==> src/rtl/enc_ctrl_pkg.sv <==
// Shared constants and helpers for the enc_3 controller: default sizes, Q4.12 constants,
// the config address map and the FIFO pointer-width function.
package enc_ctrl_pkg;

  localparam int unsigned DEF_BITSIZE    = 16;
  localparam int unsigned DEF_N_IN       = 1;
  localparam int unsigned DEF_N_OUT      = 6;
  localparam int unsigned DEF_LAT        = 5;
  localparam int unsigned DEF_FIFO_DEPTH = 8;

  // Q4.12 fixed point
  localparam logic [15:0] ONE  = 16'h1000;
  localparam logic [15:0] HALF = 16'h0800;

  // Config word map: weights first, then biases
  localparam int unsigned W_BASE = 0;
  localparam int unsigned B_BASE = DEF_N_IN * DEF_N_OUT;

  function automatic int unsigned ptr_width(input int unsigned depth);
    return (depth > 1) ? $clog2(depth) : 1;
  endfunction

endpackage

==> src/rtl/enc_out_fifo.sv <==
// Synchronous show-ahead FIFO: dout always presents the head entry while !empty.
module enc_out_fifo
  import enc_ctrl_pkg::*;
#(
  parameter int unsigned WIDTH = DEF_BITSIZE,
  parameter int unsigned DEPTH = DEF_FIFO_DEPTH
) (
  input  logic                       clk,
  input  logic                       reset,
  input  logic                       push,
  input  logic                       pop,
  input  logic [WIDTH-1:0]           din,
  output logic [WIDTH-1:0]           dout,
  output logic [$clog2(DEPTH+1)-1:0] count,
  output logic                       empty
);

  localparam int unsigned PW = ptr_width(DEPTH);
  localparam int unsigned CW = $clog2(DEPTH + 1);

  logic [WIDTH-1:0] mem_q [DEPTH];
  logic [PW-1:0]    wr_ptr_q, wr_ptr_d;
  logic [PW-1:0]    rd_ptr_q, rd_ptr_d;
  logic [CW-1:0]    count_q, count_d;

  // Pointers wrap explicitly so non-power-of-two depths work
  function automatic logic [PW-1:0] bump(input logic [PW-1:0] p);
    return (p == PW'(DEPTH - 1)) ? '0 : p + PW'(1);
  endfunction

  always_comb begin
    wr_ptr_d = push ? bump(wr_ptr_q) : wr_ptr_q;
    rd_ptr_d = pop ? bump(rd_ptr_q) : rd_ptr_q;
    count_d  = count_q;
    if (push && !pop) begin
      count_d = count_q + CW'(1);
    end else if (pop && !push) begin
      count_d = count_q - CW'(1);
    end
  end

  always_ff @(posedge clk) begin
    if (!reset) begin
      wr_ptr_q <= '0;
      rd_ptr_q <= '0;
      count_q  <= '0;
    end else begin
      wr_ptr_q <= wr_ptr_d;
      rd_ptr_q <= rd_ptr_d;
      count_q  <= count_d;
    end
  end

  always_ff @(posedge clk) begin
    if (push) begin
      mem_q[wr_ptr_q] <= din;
    end
  end

  assign dout  = mem_q[rd_ptr_q];
  assign count = count_q;
  assign empty = (count_q == '0);

  no_overflow: assert property (@(posedge clk) disable iff (!reset)
    (push && !pop) |-> (count_q != CW'(DEPTH)));
  no_underflow: assert property (@(posedge clk) disable iff (!reset) pop |-> !empty);

endmodule

==> src/rtl/enc_3_ctrl.sv <==
// Config, credit-based issue and result capture around the enc_3 matrix-vector datapath.
module enc_3_ctrl
  import enc_ctrl_pkg::*;
#(
  parameter int unsigned BITSIZE    = DEF_BITSIZE,
  parameter int unsigned N_IN       = DEF_N_IN,
  parameter int unsigned N_OUT      = DEF_N_OUT,
  parameter int unsigned LAT        = DEF_LAT,
  parameter int unsigned FIFO_DEPTH = DEF_FIFO_DEPTH
) (
  input  logic                                 clk,
  input  logic                                 reset,
  input  logic                                 cfg_we,
  input  logic [$clog2(N_IN*N_OUT+N_OUT)-1:0]  cfg_addr,
  input  logic [BITSIZE-1:0]                   cfg_data,
  output logic                                 cfg_ready,
  output logic                                 cfg_err,
  input  logic                                 in_valid,
  output logic                                 in_ready,
  input  logic [BITSIZE*N_IN-1:0]              in_x,
  output logic [BITSIZE*N_IN-1:0]              dp_x,
  output logic [BITSIZE*N_IN*N_OUT-1:0]        dp_w,
  output logic [BITSIZE*N_OUT-1:0]             dp_b,
  input  logic [BITSIZE*N_OUT-1:0]             dp_y,
  output logic                                 out_valid,
  input  logic                                 out_ready,
  output logic [BITSIZE*N_OUT-1:0]             out_y,
  output logic                                 busy
);

  localparam int unsigned N_W   = N_IN * N_OUT;
  localparam int unsigned N_TOT = N_W + N_OUT;
  localparam int unsigned AW    = $clog2(N_TOT);
  localparam int unsigned IFW   = $clog2(LAT + 1);
  localparam int unsigned CW    = $clog2(FIFO_DEPTH + 1);
  localparam int unsigned SW    = $clog2(FIFO_DEPTH + LAT + 1) + 1;

  logic [BITSIZE*N_TOT-1:0] cfg_q;
  logic [BITSIZE*N_IN-1:0]  x_q;
  logic [LAT-1:0]           tag_q, tag_d;
  logic [IFW-1:0]           inflight_q, inflight_d;
  logic                     cfg_err_q;

  logic          accept, push, pop;
  logic          addr_ok, cfg_wr, cfg_drop;
  logic [SW-1:0] credit_used;
  logic [CW-1:0] fifo_count;
  logic          fifo_empty;

  always_comb begin
    pop     = !fifo_empty && out_ready;
    push    = tag_q[LAT-1];
    addr_ok = (32'(cfg_addr) < N_TOT);

    cfg_ready = reset && (inflight_q == '0);
    cfg_wr    = cfg_we && cfg_ready && addr_ok;
    cfg_drop  = cfg_we && !(cfg_ready && addr_ok);

    // Slots reserved = queued + in flight; a same-cycle pop hands its slot back immediately
    credit_used = SW'(fifo_count) + SW'(inflight_q) - SW'(pop);
    in_ready    = reset && !cfg_we && (credit_used < SW'(FIFO_DEPTH));
    accept      = in_valid && in_ready;

    tag_d    = tag_q << 1;
    tag_d[0] = accept;

    inflight_d = inflight_q;
    if (accept && !push) begin
      inflight_d = inflight_q + IFW'(1);
    end else if (push && !accept) begin
      inflight_d = inflight_q - IFW'(1);
    end
  end

  always_ff @(posedge clk) begin
    if (!reset) begin
      cfg_q      <= '0;
      x_q        <= '0;
      tag_q      <= '0;
      inflight_q <= '0;
      cfg_err_q  <= 1'b0;
    end else begin
      for (int i = 0; i < N_TOT; i++) begin
        if (cfg_wr && (cfg_addr == AW'(i))) begin
          cfg_q[BITSIZE*i +: BITSIZE] <= cfg_data;
        end
      end
      if (cfg_drop) begin
        cfg_err_q <= 1'b1;
      end
      if (accept) begin
        x_q <= in_x;
      end
      tag_q      <= tag_d;
      inflight_q <= inflight_d;
    end
  end

  enc_out_fifo #(
    .WIDTH (BITSIZE * N_OUT),
    .DEPTH (FIFO_DEPTH)
  ) u_out_fifo (
    .clk   (clk),
    .reset (reset),
    .push  (push),
    .pop   (pop),
    .din   (dp_y),
    .dout  (out_y),
    .count (fifo_count),
    .empty (fifo_empty)
  );

  assign dp_x      = x_q;
  assign dp_w      = cfg_q[BITSIZE*(W_BASE+N_W)-1 : BITSIZE*W_BASE];
  assign dp_b      = cfg_q[BITSIZE*N_TOT-1 : BITSIZE*N_W];
  assign cfg_err   = cfg_err_q;
  assign out_valid = !fifo_empty;
  assign busy      = (inflight_q != '0) || !fifo_empty;

  inflight_tracks_tags: assert property (@(posedge clk) disable iff (!reset)
    32'(inflight_q) == $countones(tag_q));

endmodule

==> config.mk <==
export PLATFORM = ihp-sg13g2
export DESIGN_NAME = enc_3_ctrl
export DESIGN_NICKNAME = d
export VERILOG_FILES = /design/src/rtl/enc_ctrl_pkg.sv /design/src/rtl/enc_out_fifo.sv /design/src/rtl/enc_3_ctrl.sv
export SDC_FILE = /design/constraint.sdc
export NUM_CORES = 1
export LEC_CHECK = 0
export BUFFER_PORTS_ARGS = -buffer_cell sg13g2_buf_2
export CAP_MARGIN = 20
export CORE_MARGIN = 20
export CORE_UTILIZATION = 63
export DETAILED_ROUTE_END_ITERATION = 16
export PLACE_DENSITY = 0.86
export SYNTH_ARGS = -nofsm -noshare
export SYNTH_HDL_FRONTEND = slang
export SYNTH_HIERARCHICAL = 1
export SYNTH_SLANG_ARGS = --single-unit
==> constraint.sdc <==
create_clock -name clk -period 3.4 [get_ports clk]
set_clock_uncertainty 0.05 [all_clocks]
set_input_delay 0.51 -clock clk [delete_from_list [all_inputs] [get_ports clk]]
set_output_delay 0.51 -clock clk [all_outputs]
set_load 0.05 [all_outputs]
==> results.md, run 1 <==
- The placeable core region is 0.1312 mm^2.
- The startpoint kind of the worst setup timing path is a register.
- The headroom to the max-slew limit is 73.69%.
- The power per standard cell area is 323.9 mW/mm^2.
- The number of global-route vias before repair is around 29k.
- Summing the sequential cell areas from Yosys gives 58.09% of the chip area.
- The layout-stage area growth over the synthesis result is 19.33%.
- The synthesized netlist occupies a cell area of between 0.08 and 0.09 mm^2.
- The checks that failed: max-fanout violations.
- For the pin with the worst max-slew slack, the measured transition is between 600 and 700 ps.
- The most frequent cell after synthesis is sg13g2_mux2_1.
- The critical path is of the reg -> out type.
- In this design, the stage delay of the slowest critical-path cell is 380 ps.
- The count of antenna diodes in the layout is 0.
- The die boundary height is 405.5 um.
- The number of tapcells is 0.
- During synthesis, Yosys emitted a total of 4 warnings.
- Counting instances, the worst hold path has a depth of 1.
- The H-tree level count is 5.
- The peak supply drop is around 5.3 mV.
- The average detailed-routed wire length per instance is 34.38 um.
- The number of max-fanout violations in the final report is 1.
- The worst endpoint data arrival time is 2120 ps.
- The number of clock buffers added by TritonCTS is 174.
- Setup repair after global routing left no endpoint under its margin.
- The HPWL after detailed placement is roughly 110000 um.
- The number of antenna violations at the first check in global routing is 0.
- The I/O pin count is 446.
- The flow ran to the end, but the final reports show violations.
- In the synthesized netlist, mux cells make up 31.99% of the area.
- The multi-input combinational cell area is ~0.03 mm^2.
- The mean instance size in the synthesized netlist is 28.82 um^2.
- Among all flip-flop cells after synthesis, the most frequent one is sg13g2_dfrbpq_1.
- For this design the static power due to leakage is 2756 nW.
- The cell sitting at the root of the clock tree is a sg13g2_buf_16.
- The achievable frequency is 0.3727 GHz.
- The synthesized netlist devotes less than 1% of its cell area to compound gates.
- The class of the most critical hold timing path is reg -> reg.
- For this run the aggregate overflow at the end of global routing stands at 0.
- The gate count of the mapped netlist is 2920.
- Routability-driven placement finished with a final weighted congestion of 0.5794.
- The detailed router finished its first iteration with 1225 violations.
- The slowest stage of the critical path is the sg13g2_buf_1 cell.
- The share of final-layout standard cells stronger than drive strength 1 is between 10% and 20%.
- After synthesis, the most frequently instantiated cells are sg13g2_mux2_1, sg13g2_dfrbpq_1, sg13g2_and2_1, sg13g2_mux4_1, sg13g2_buf_1.
- The number of vias after detailed routing is 26.22k.
- The number of DRC violations after detailed routing is 0.
- Entering global routing, the biggest net connects 17 pins.
- The number of setup buffers added after CTS is 0.
- The completed layout was analyzed and its total power is 32.53 mW.
- The remaining antenna violation count after routing is 0.
- The width of the die is 405.5 um.
- For the worst setup path, the data required time is 2840 ps.
- The final-report hold violation count came to 0.
- The simple-gate portion of the synthesized area is 3.274%.
- The clock edge transition at the registers on the reported setup and hold paths is 20 ps.
- Dividing the final minimum period by the clock period gives 78.92%.
- The element type at the critical path end is a primary output.
- The count of buffers added on input and output ports is 445.
- The share of synthesized area in the top cell type comes to 58.09%.
- The maximum fanout encountered on the critical timing path is 7.
- The final layout contains routed wiring with a total length of between 150000 and 200000 um.
- Ranked by total cell area, the synthesized netlist is headed by sg13g2_dfrbpq_1, sg13g2_mux2_1, sg13g2_mux4_1, sg13g2_and2_1, sg13g2_buf_16.
- The filler cell count is 4555.
- The tree built by TritonCTS fans out to 998 sinks.
- Setup violations remaining at the end of the flow were counted as 0.
- Summed over all failing endpoints, the final setup total negative slack is 0 ps.
- The number of maximum-capacitance constraint violations is 0.
- The final critical-path required period is 2683 ps.
- The number of cell rows is 95.
- The largest family of logic cells by synthesized area is multiplexers.
- The die covers 0.1644 mm^2.
- For the worst flop-to-flop path, the logic depth is 9.
- Dividing the detail-routed via count by the number of cells gives 5.801.
- In this run, synthesis produced a sequential element count of between 900 and 1k.
- Of all cell types, the one taking the most synthesized area is sg13g2_dfrbpq_1.
- No sink is reached through more buffers than the 4 on the longest clock path.
- The final net count is between 4k and 5k.
- Summing the areas of all xor and xnor instances in the mapped netlist gives 0.2414% of the synthesized area.
- At the later pin of the worst-skew pair, clock insertion delay measures 400 ps.
- Among the stages of the critical path, the cell type that occurs most often is sg13g2_buf_1.
- The first global-routing pass estimated about 230000 um of wire.
- The count of final max-slew check failures is 0.
- Summing all flip-flop and latch instances after layout gives 0.04889 mm^2.
- For this configuration, the core starts out at a cell density of 64.17%.
- In this run, post-CTS repair resized a total of 0 instances.
- Hold repair after CTS inserted 0 buffers.
- The count of different cell masters after synthesis is 37.
- Walking the worst path, the cells encountered are buf_1, buf_1, mux4_1, mux2_1, buf_2.
- TritonCTS built the clock tree.
- The global-route total usage across every layer is 11.97%.
- For this run, the detailed router's first-pass iteration total came to 5.
==> sequential cells by signal, indices dropped and copies added, names as in the netlist, 3 cells and up, named ones only <==
register	cells
cfg_q	192
dp_x	16
inflight_q	3
tag_q	5
u_out_fifo/count	4
u_out_fifo/mem_q	768
u_out_fifo/rd_ptr_q	3
u_out_fifo/wr_ptr_q	3
==> cells in the final DEF (no fill, tap or decap), drive strengths merged, types with 6 or more instances in the layout <==
cell type,instances
nand2b,11
dfrbpq,998
buf,920
mux4,192
nor2b,7
tiehi,998
nand2,11
nand3,6
xnor2,10
and2,229
mux2,1079
nor2,23
inv,6
==> stage by stage <==
stage | hold slack [ps] | setup WS (ps) | cells | utilization, % | cell area, um^2
final | 210.3 | 716.6 | 4519 | 76.57 | 100400
after global routing | 218.2 | 481.5 | 4519 | 76.57 | 100400
after CTS | 209.1 | 570.2 | 4519 | 76.57 | 100400
after detailed placement | 202.0 | 1059 | 4341 | 70.44 | 92400
after global placement | 200.9 | 1094 | 4341 | 70.44 | 92400
after floorplan | 199.0 | 1435 | 3916 | - | 91400
==> worst max-delay path: cells and delay by family, from the launching register on <==
family	cells	cell delay, ps
buffers and inverters	3	900
muxes	2	470
DFF	1	360
==> logic make-up (layout without fill, tap and decap cells) <==
logic type / count (synthesis) / after routing
muxes: 1271 / 1271
DFF: 998 / 998
buffers and inverters: 323 / 926
and+or+nand+nor: 303 / 303
xor gates and xnor gates: 14 / 14
AOI/OAI and AO/OA: 9 / 9
other: 2 / 998
==> report_power, final <==
part           total (mW)  switching [mW]  internal (mW)
clock network        11.2            3.60           7.57
logic                4.54            2.66           1.88
registers            16.8           0.243           16.6
==> path summary, 6_finish.rpt <==
kind	start	end	slack [ps]
setup / recovery	register	out_y[54]	720
setup reg to reg	u_out_fifo/count[1]	dp_x[3]	1080
hold / removal	tag_q[2]	tag_q[3]	210
hold reg to reg	tag_q[2]	tag_q[3]	210
==> layer usage <==
layer	share of wire, %	vias up	wire, um	global-route usage, %
Metal1	-	13670	-	-
Metal2	55	12240	86140	30.18
Metal3	43	299	67290	18.67
Metal4	1.2	4	1938	0.1624
Metal5	0.0032	-	5	0
==> final cells by class <==
| class | count | share of cell area, % |
|---|---|---|
| inverter | 5 | 0.02890 |
| tie | 998 | 7.211 |
| timing repair buffer | 743 | 6.240 |
| sequential | 998 | 48.68 |
| clock inverter | 1 | 0.007226 |
| clock buffer | 177 | 7.994 |
| multi-input combinational | 1597 | 29.84 |
Note: power is estimated with default switching activity, not from simulation.
==> run 2: changes to the inputs <==
Settings changed: ABC_AREA set to 1, CORE_UTILIZATION 63 to 59, PLACE_DENSITY 0.86 to 0.81.
Clock period 3.4 ns to 2.7 ns, I/O delays scaled along.
==> run 2 against run 1 <==
Compared with the run above: register-to-register slack worse by 450 ps; critical endpoint is now out_y[75]; global-route usage grew 0.44 points; synthesized cell count rose by 73%; sequential share of layout area decreased by 1.5 points; total power is 30% higher; the flow still finishes with violations (max-fanout violations); critical path depth up 5; die area is 8.5% higher.
==> results.md, run 2 <==
- The worst setup path endpoint was out_y[75] (was out_y[54]).
- The final weighted congestion in routability-driven placement is 0.5179 (was 0.5794).
- The number of global-route vias before repair came to 38.59k (was 28.72k).
- The sequential-to-total area share from yosys stat is 56.69% (was 58.09%).
- The number of non-filler instances in the completed layout was 6881 (was 4519).
- Outcome: complete, but fails checks (unchanged).
- The filler cell count is 6483 (was 4555).
- The count of different cell masters after synthesis was 29 (was 37).
- The clock root buffer is sg13g2_buf_16 (unchanged).
- The width of the die is 422.3 um (was 405.5 um).
- The headroom to the max-slew limit came to 79.44% (was 73.69%).
- The worst path in the final design needs a cycle of 2470 ps, including I/O delays and setup.
- The total stage count of the critical path came to 10 (was 5).
- The biggest cell delay along the critical path is 230 ps (was 380 ps).
- The total number of yosys warnings is 4 (unchanged).
- The register-to-register setup slack is 630 ps (was 1080 ps).
- The maximum fanout encountered on the critical timing path is 8 (was 7).
- The final core area utilization is 71.73% (was 76.57%).
- The number of detailed-route iterations in the first pass is 4 (was 5).
- The number of setup violations in the final report is 0 (unchanged).
- The global-route congestion overflow total is 0 (unchanged).
- The worst-skew pair later-pin latency is 400 ps (about the same).
- The worst endpoint data arrival time is 2010 ps (was 2120 ps).
- The post-detailed-routing wire length is 176300 um (was 155400 um).
- Top library cells by usage in the layout, fill and taps aside: sg13g2_o21ai_1, sg13g2_dfrbpq_1, sg13g2_tiehi, sg13g2_nand2_1, sg13g2_buf_1 (was sg13g2_mux2_1, sg13g2_dfrbpq_1, sg13g2_tiehi, sg13g2_buf_2, sg13g2_buf_1).
- The power share of the sequential group came to 47.5% (was 51.7%).
- The power per standard cell area is 407.8 mW/mm^2 (was 323.9 mW/mm^2).
- The CTS tree is done (unchanged).
- The hold-fix buffer count after cts is 0 (unchanged).
- The final net count is 7016 (was 4654).
- The setup total negative slack is 0 ps (unchanged).
- Most used standard cells in the synthesized netlist: sg13g2_o21ai_1, sg13g2_dfrbpq_1, sg13g2_nand2_1, sg13g2_inv_1, sg13g2_a21oi_1 (was sg13g2_mux2_1, sg13g2_dfrbpq_1, sg13g2_and2_1, sg13g2_mux4_1, sg13g2_buf_1).
- The endpoint of the most critical register-to-register path was dp_x[10] (was dp_x[3]).
- The number of instances in the placed design is 6703 (was 4341).
- The number of violations reported at the end of detailed-routing iteration 0 is 2177 (was 1225).
- The relative contribution of the clock network to total power came to 33.4% (was 34.4%).
- The cell at the slowest stage of the critical path is sg13g2_dfrbpq_1 (was sg13g2_buf_1).
- The global-route total usage across every layer is 12.41% (was 11.97%).
- The synthesized flop and latch total is 998 (unchanged).
- The number of DRC violations after detailed routing is 0 (unchanged).
- The number of vias after detailed routing is 38.97k (was 26.22k).
- The starting utilization of the core area came to 59.71% (was 64.17%).
- The switching fraction of total power was 24.81% (was 19.99%).
- The number of flip-flops under the largest register name is 768 (unchanged).
- The total non-filler cell area in the finished layout is 0.1036 mm^2 (was 0.1004 mm^2).
- The gate count of the mapped netlist was 5063 (was 2920).
- The number of cell rows is 100 (was 95).
- The static leakage is 3321 nW (was 2756 nW).
- The reported net switching power was 10.48 mW (was 6.502 mW).
- The most common cell after layout, fill and taps aside was sg13g2_o21ai_1 (was sg13g2_mux2_1).
- RSZ-0062 raised after global routing: false (unchanged).
- The area share of the largest cell type after synthesis is 56.69% (was 58.09%).
- The final-report hold violation count is 0 (unchanged).
- The clock edge transition at the registers on the reported setup and hold paths is 20 ps (about the same).
- The beginning of the worst register-to-register path is u_out_fifo/count[0] (was u_out_fifo/count[1]).
- The count of antenna diodes in the layout is 0 (unchanged).
- The top cell type by total area after synthesis is sg13g2_dfrbpq_1 (unchanged).
- The average detailed-routed wire length per instance is 25.63 um (was 34.38 um).
- The cell type with the highest occurrence count on the critical path is sg13g2_buf_1 (unchanged).
- The top flip-flop cell by instance count after synthesis was sg13g2_dfrbpq_1 (unchanged).
- The number of tapcells is 0 (unchanged).
- The element type at the critical path end is a primary output (unchanged).
- The peak supply drop is 9.509 mV (was 5.348 mV).
- The most frequent cell after synthesis is sg13g2_o21ai_1 (was sg13g2_mux2_1).
- The startpoint kind of the worst setup timing path is a register (unchanged).
- The remaining antenna violation count after routing is 0 (unchanged).
- The placeable core region is 0.1444 mm^2 (was 0.1312 mm^2).
- The transition at the pin with the smallest max-transition slack is 515.5 ps (was 659.8 ps).
- The class of the most critical hold timing path is in -> reg (was reg -> reg).
- Violations in the final reports: max-fanout violations (unchanged).
- The layout-stage area growth over the synthesis result came to 20.12% (was 19.33%).
- The die area is 0.1784 mm^2 (was 0.1644 mm^2).
- The post-synthesis cell area is 0.08624 mm^2 (was 0.08417 mm^2).
- The achievable frequency is 0.4049 GHz.
- The deepest clock path buffer count was 4 (unchanged).
- The worst slack after detailed placement is 541.8 ps (was 1059 ps).
- The worst setup slack after layout is 230.2 ps (was 716.6 ps).
- The placed wire-length estimate is 132700 um (was 112600 um).
- The classification of the worst setup path is reg -> out (unchanged).
- The register with the most flip-flops is u_out_fifo/mem_q (unchanged).
- The count of final max-slew check failures was 0 (unchanged).
- In the finished design, the share of the clock period the worst path needs comes to 91.47%.
- The number of buffers created by CTS came to 174 (unchanged).
- The number of max-fanout violations in the final report is 1 (unchanged).
- The start point of the worst min-delay path is in_x[13] (was tag_q[2]).
- The I/O pin count is 446 (unchanged).
- The global-route wire length before repair is 269100 um (was 230300 um).
- The routed via count divided by cell count is 5.663 (was 5.801).
- Cell chain of the critical path: inv_2, buf_4, buf_1, buf_1, buf_1, a21oi_1, o21ai_1, o21ai_1, mux2_1, buf_2 (was buf_1, buf_1, mux4_1, mux2_1, buf_2).
- The largest net degree at the start of global routing is 17 (unchanged).
- The cell-internal power is 31.76 mW (was 26.02 mW).
- The number of antenna violations at the first check in global routing is 0 (unchanged).
- The area used by sequential logic in the layout is 0.04889 mm^2 (unchanged).
- The multi-input combinational cell area is 0.02798 mm^2 (was 0.02997 mm^2).
- The number of setup buffers added after CTS is 0 (unchanged).
- The total number of clock tree sinks came to 998 (unchanged).
- The number of buffers added on ports is 445 (unchanged).
- The share of final-layout standard cells stronger than drive strength 1 is 11.25% (was 15.03%).
- The mean instance size in the synthesized netlist is 17.03 um^2 (was 28.82 um^2).
- The placed standard-cell area is 0.09556 mm^2 (was 0.09240 mm^2).
- The cell class contributing the biggest share of worst-path delay is buffers and inverters (unchanged).
- The combinational cell fraction of total power is 19.1% (was 14.0%).
- The buffers plus inverters on the worst setup path is 6 (was 3).
- The number of maximum-capacitance constraint violations was 0 (unchanged).
- Biggest area contributors in the synthesized netlist: sg13g2_dfrbpq_1, sg13g2_o21ai_1, sg13g2_nand2_1, sg13g2_a21oi_1, sg13g2_buf_8 (was sg13g2_dfrbpq_1, sg13g2_mux2_1, sg13g2_mux4_1, sg13g2_and2_1, sg13g2_buf_16).
- The data required time at the worst endpoint is 2250 ps (was 2840 ps).
- The H-tree level count is 5 (unchanged).
- The die boundary height is 422.3 um (was 405.5 um).
- The worst-case reg-to-reg path depth is 11 (was 9).
run 2: cell count changes in the layout (fill, tap and decap cells not counted), sizes merged, moves of 289 or more:
| cell | delta |
|---|---|
| o21ai | +1456 |
| mux2 | -983 |
| nand2 | +703 |
| inv | +519 |
| a21oi | +503 |
| buf | +308 |
| nor2 | +289 |
run 2: area by class of cell:
| type | count | area share, % |
|---|---|---|
| Clock buffer | 177 | 7.750 |
| Clock inverter | 1 | 0.007005 |
| Inverter | 524 | 2.771 |
| Multi-Input combinational cell | 3132 | 27.01 |
| Sequential cell | 998 | 47.19 |
| Tie cell | 998 | 6.991 |
| Timing Repair Buffer | 1051 | 8.282 |
run 2: metal layers:
layer / wire [um] / GRT usage, %
Metal5: 298 / 0.04754
Metal2: 92200 / 30.91
Metal3: 76590 / 19.47
Metal4: 7242 / 0.3232
run 2: worst min-delay path by stage:
stage | end | cells after the start
2_1_floorplan | tag_q[1] | 2
3_3_place_gp | tag_q[2] | 2
3_5_place_dp | tag_q[2] | 2
4_1_cts | dp_x[13] | 3
5_1_grt | dp_x[8] | 3
6_report | dp_x[13] | 3
run 2: timing repair:
action,4_1_cts,5_1_grt
endpoints found under the hold margin,0,0
gates resized for setup,0,5
setup endpoints to repair,0,28
run 2: logic make-up (layout without fill, tap and decap cells):
logic type | Yosys count | count (layout) | share of synthesized area [%]
multiplexers | 96 | 96 | 2.020
flip-flops | 998 | 998 | 56.69
AND/OR/NAND/NOR | 1064 | 1064 | 9.130
AO/OA/AOI/OAI | 1965 | 1965 | 21.17
other | 2 | 998 | 0.01683
buffers and inverters | 931 | 1753 | 10.85
XOR/XNOR | 7 | 7 | 0.1178
run 2: power by group through the flow:
stage / sequential [mW] / clock, mW / combinational, mW
after floorplan: 20.2 / 0 / 5.61
after global placement: 20.1 / 0 / 7.88
after detailed placement: 20.2 / 0 / 8.01
after CTS: 20.0 / 14.2 / 8.09
after global routing: 20.1 / 14.7 / 8.79
final: 20.1 / 14.1 / 8.07
run 2: worst min-delay path, stage by stage:
cell and delay [ps]:
sg13g2_buf_2 60, sg13g2_inv_1 40, sg13g2_a21oi_1 50
run 2: stage by stage:
step	hold WS (ps)	total power, mW
CTS	33.18	42.32
floorplan	191.2	25.83
global route	50.22	43.61
global placement	193.6	28.03
detailed placement	200.1	28.18
finish	126.1	42.24
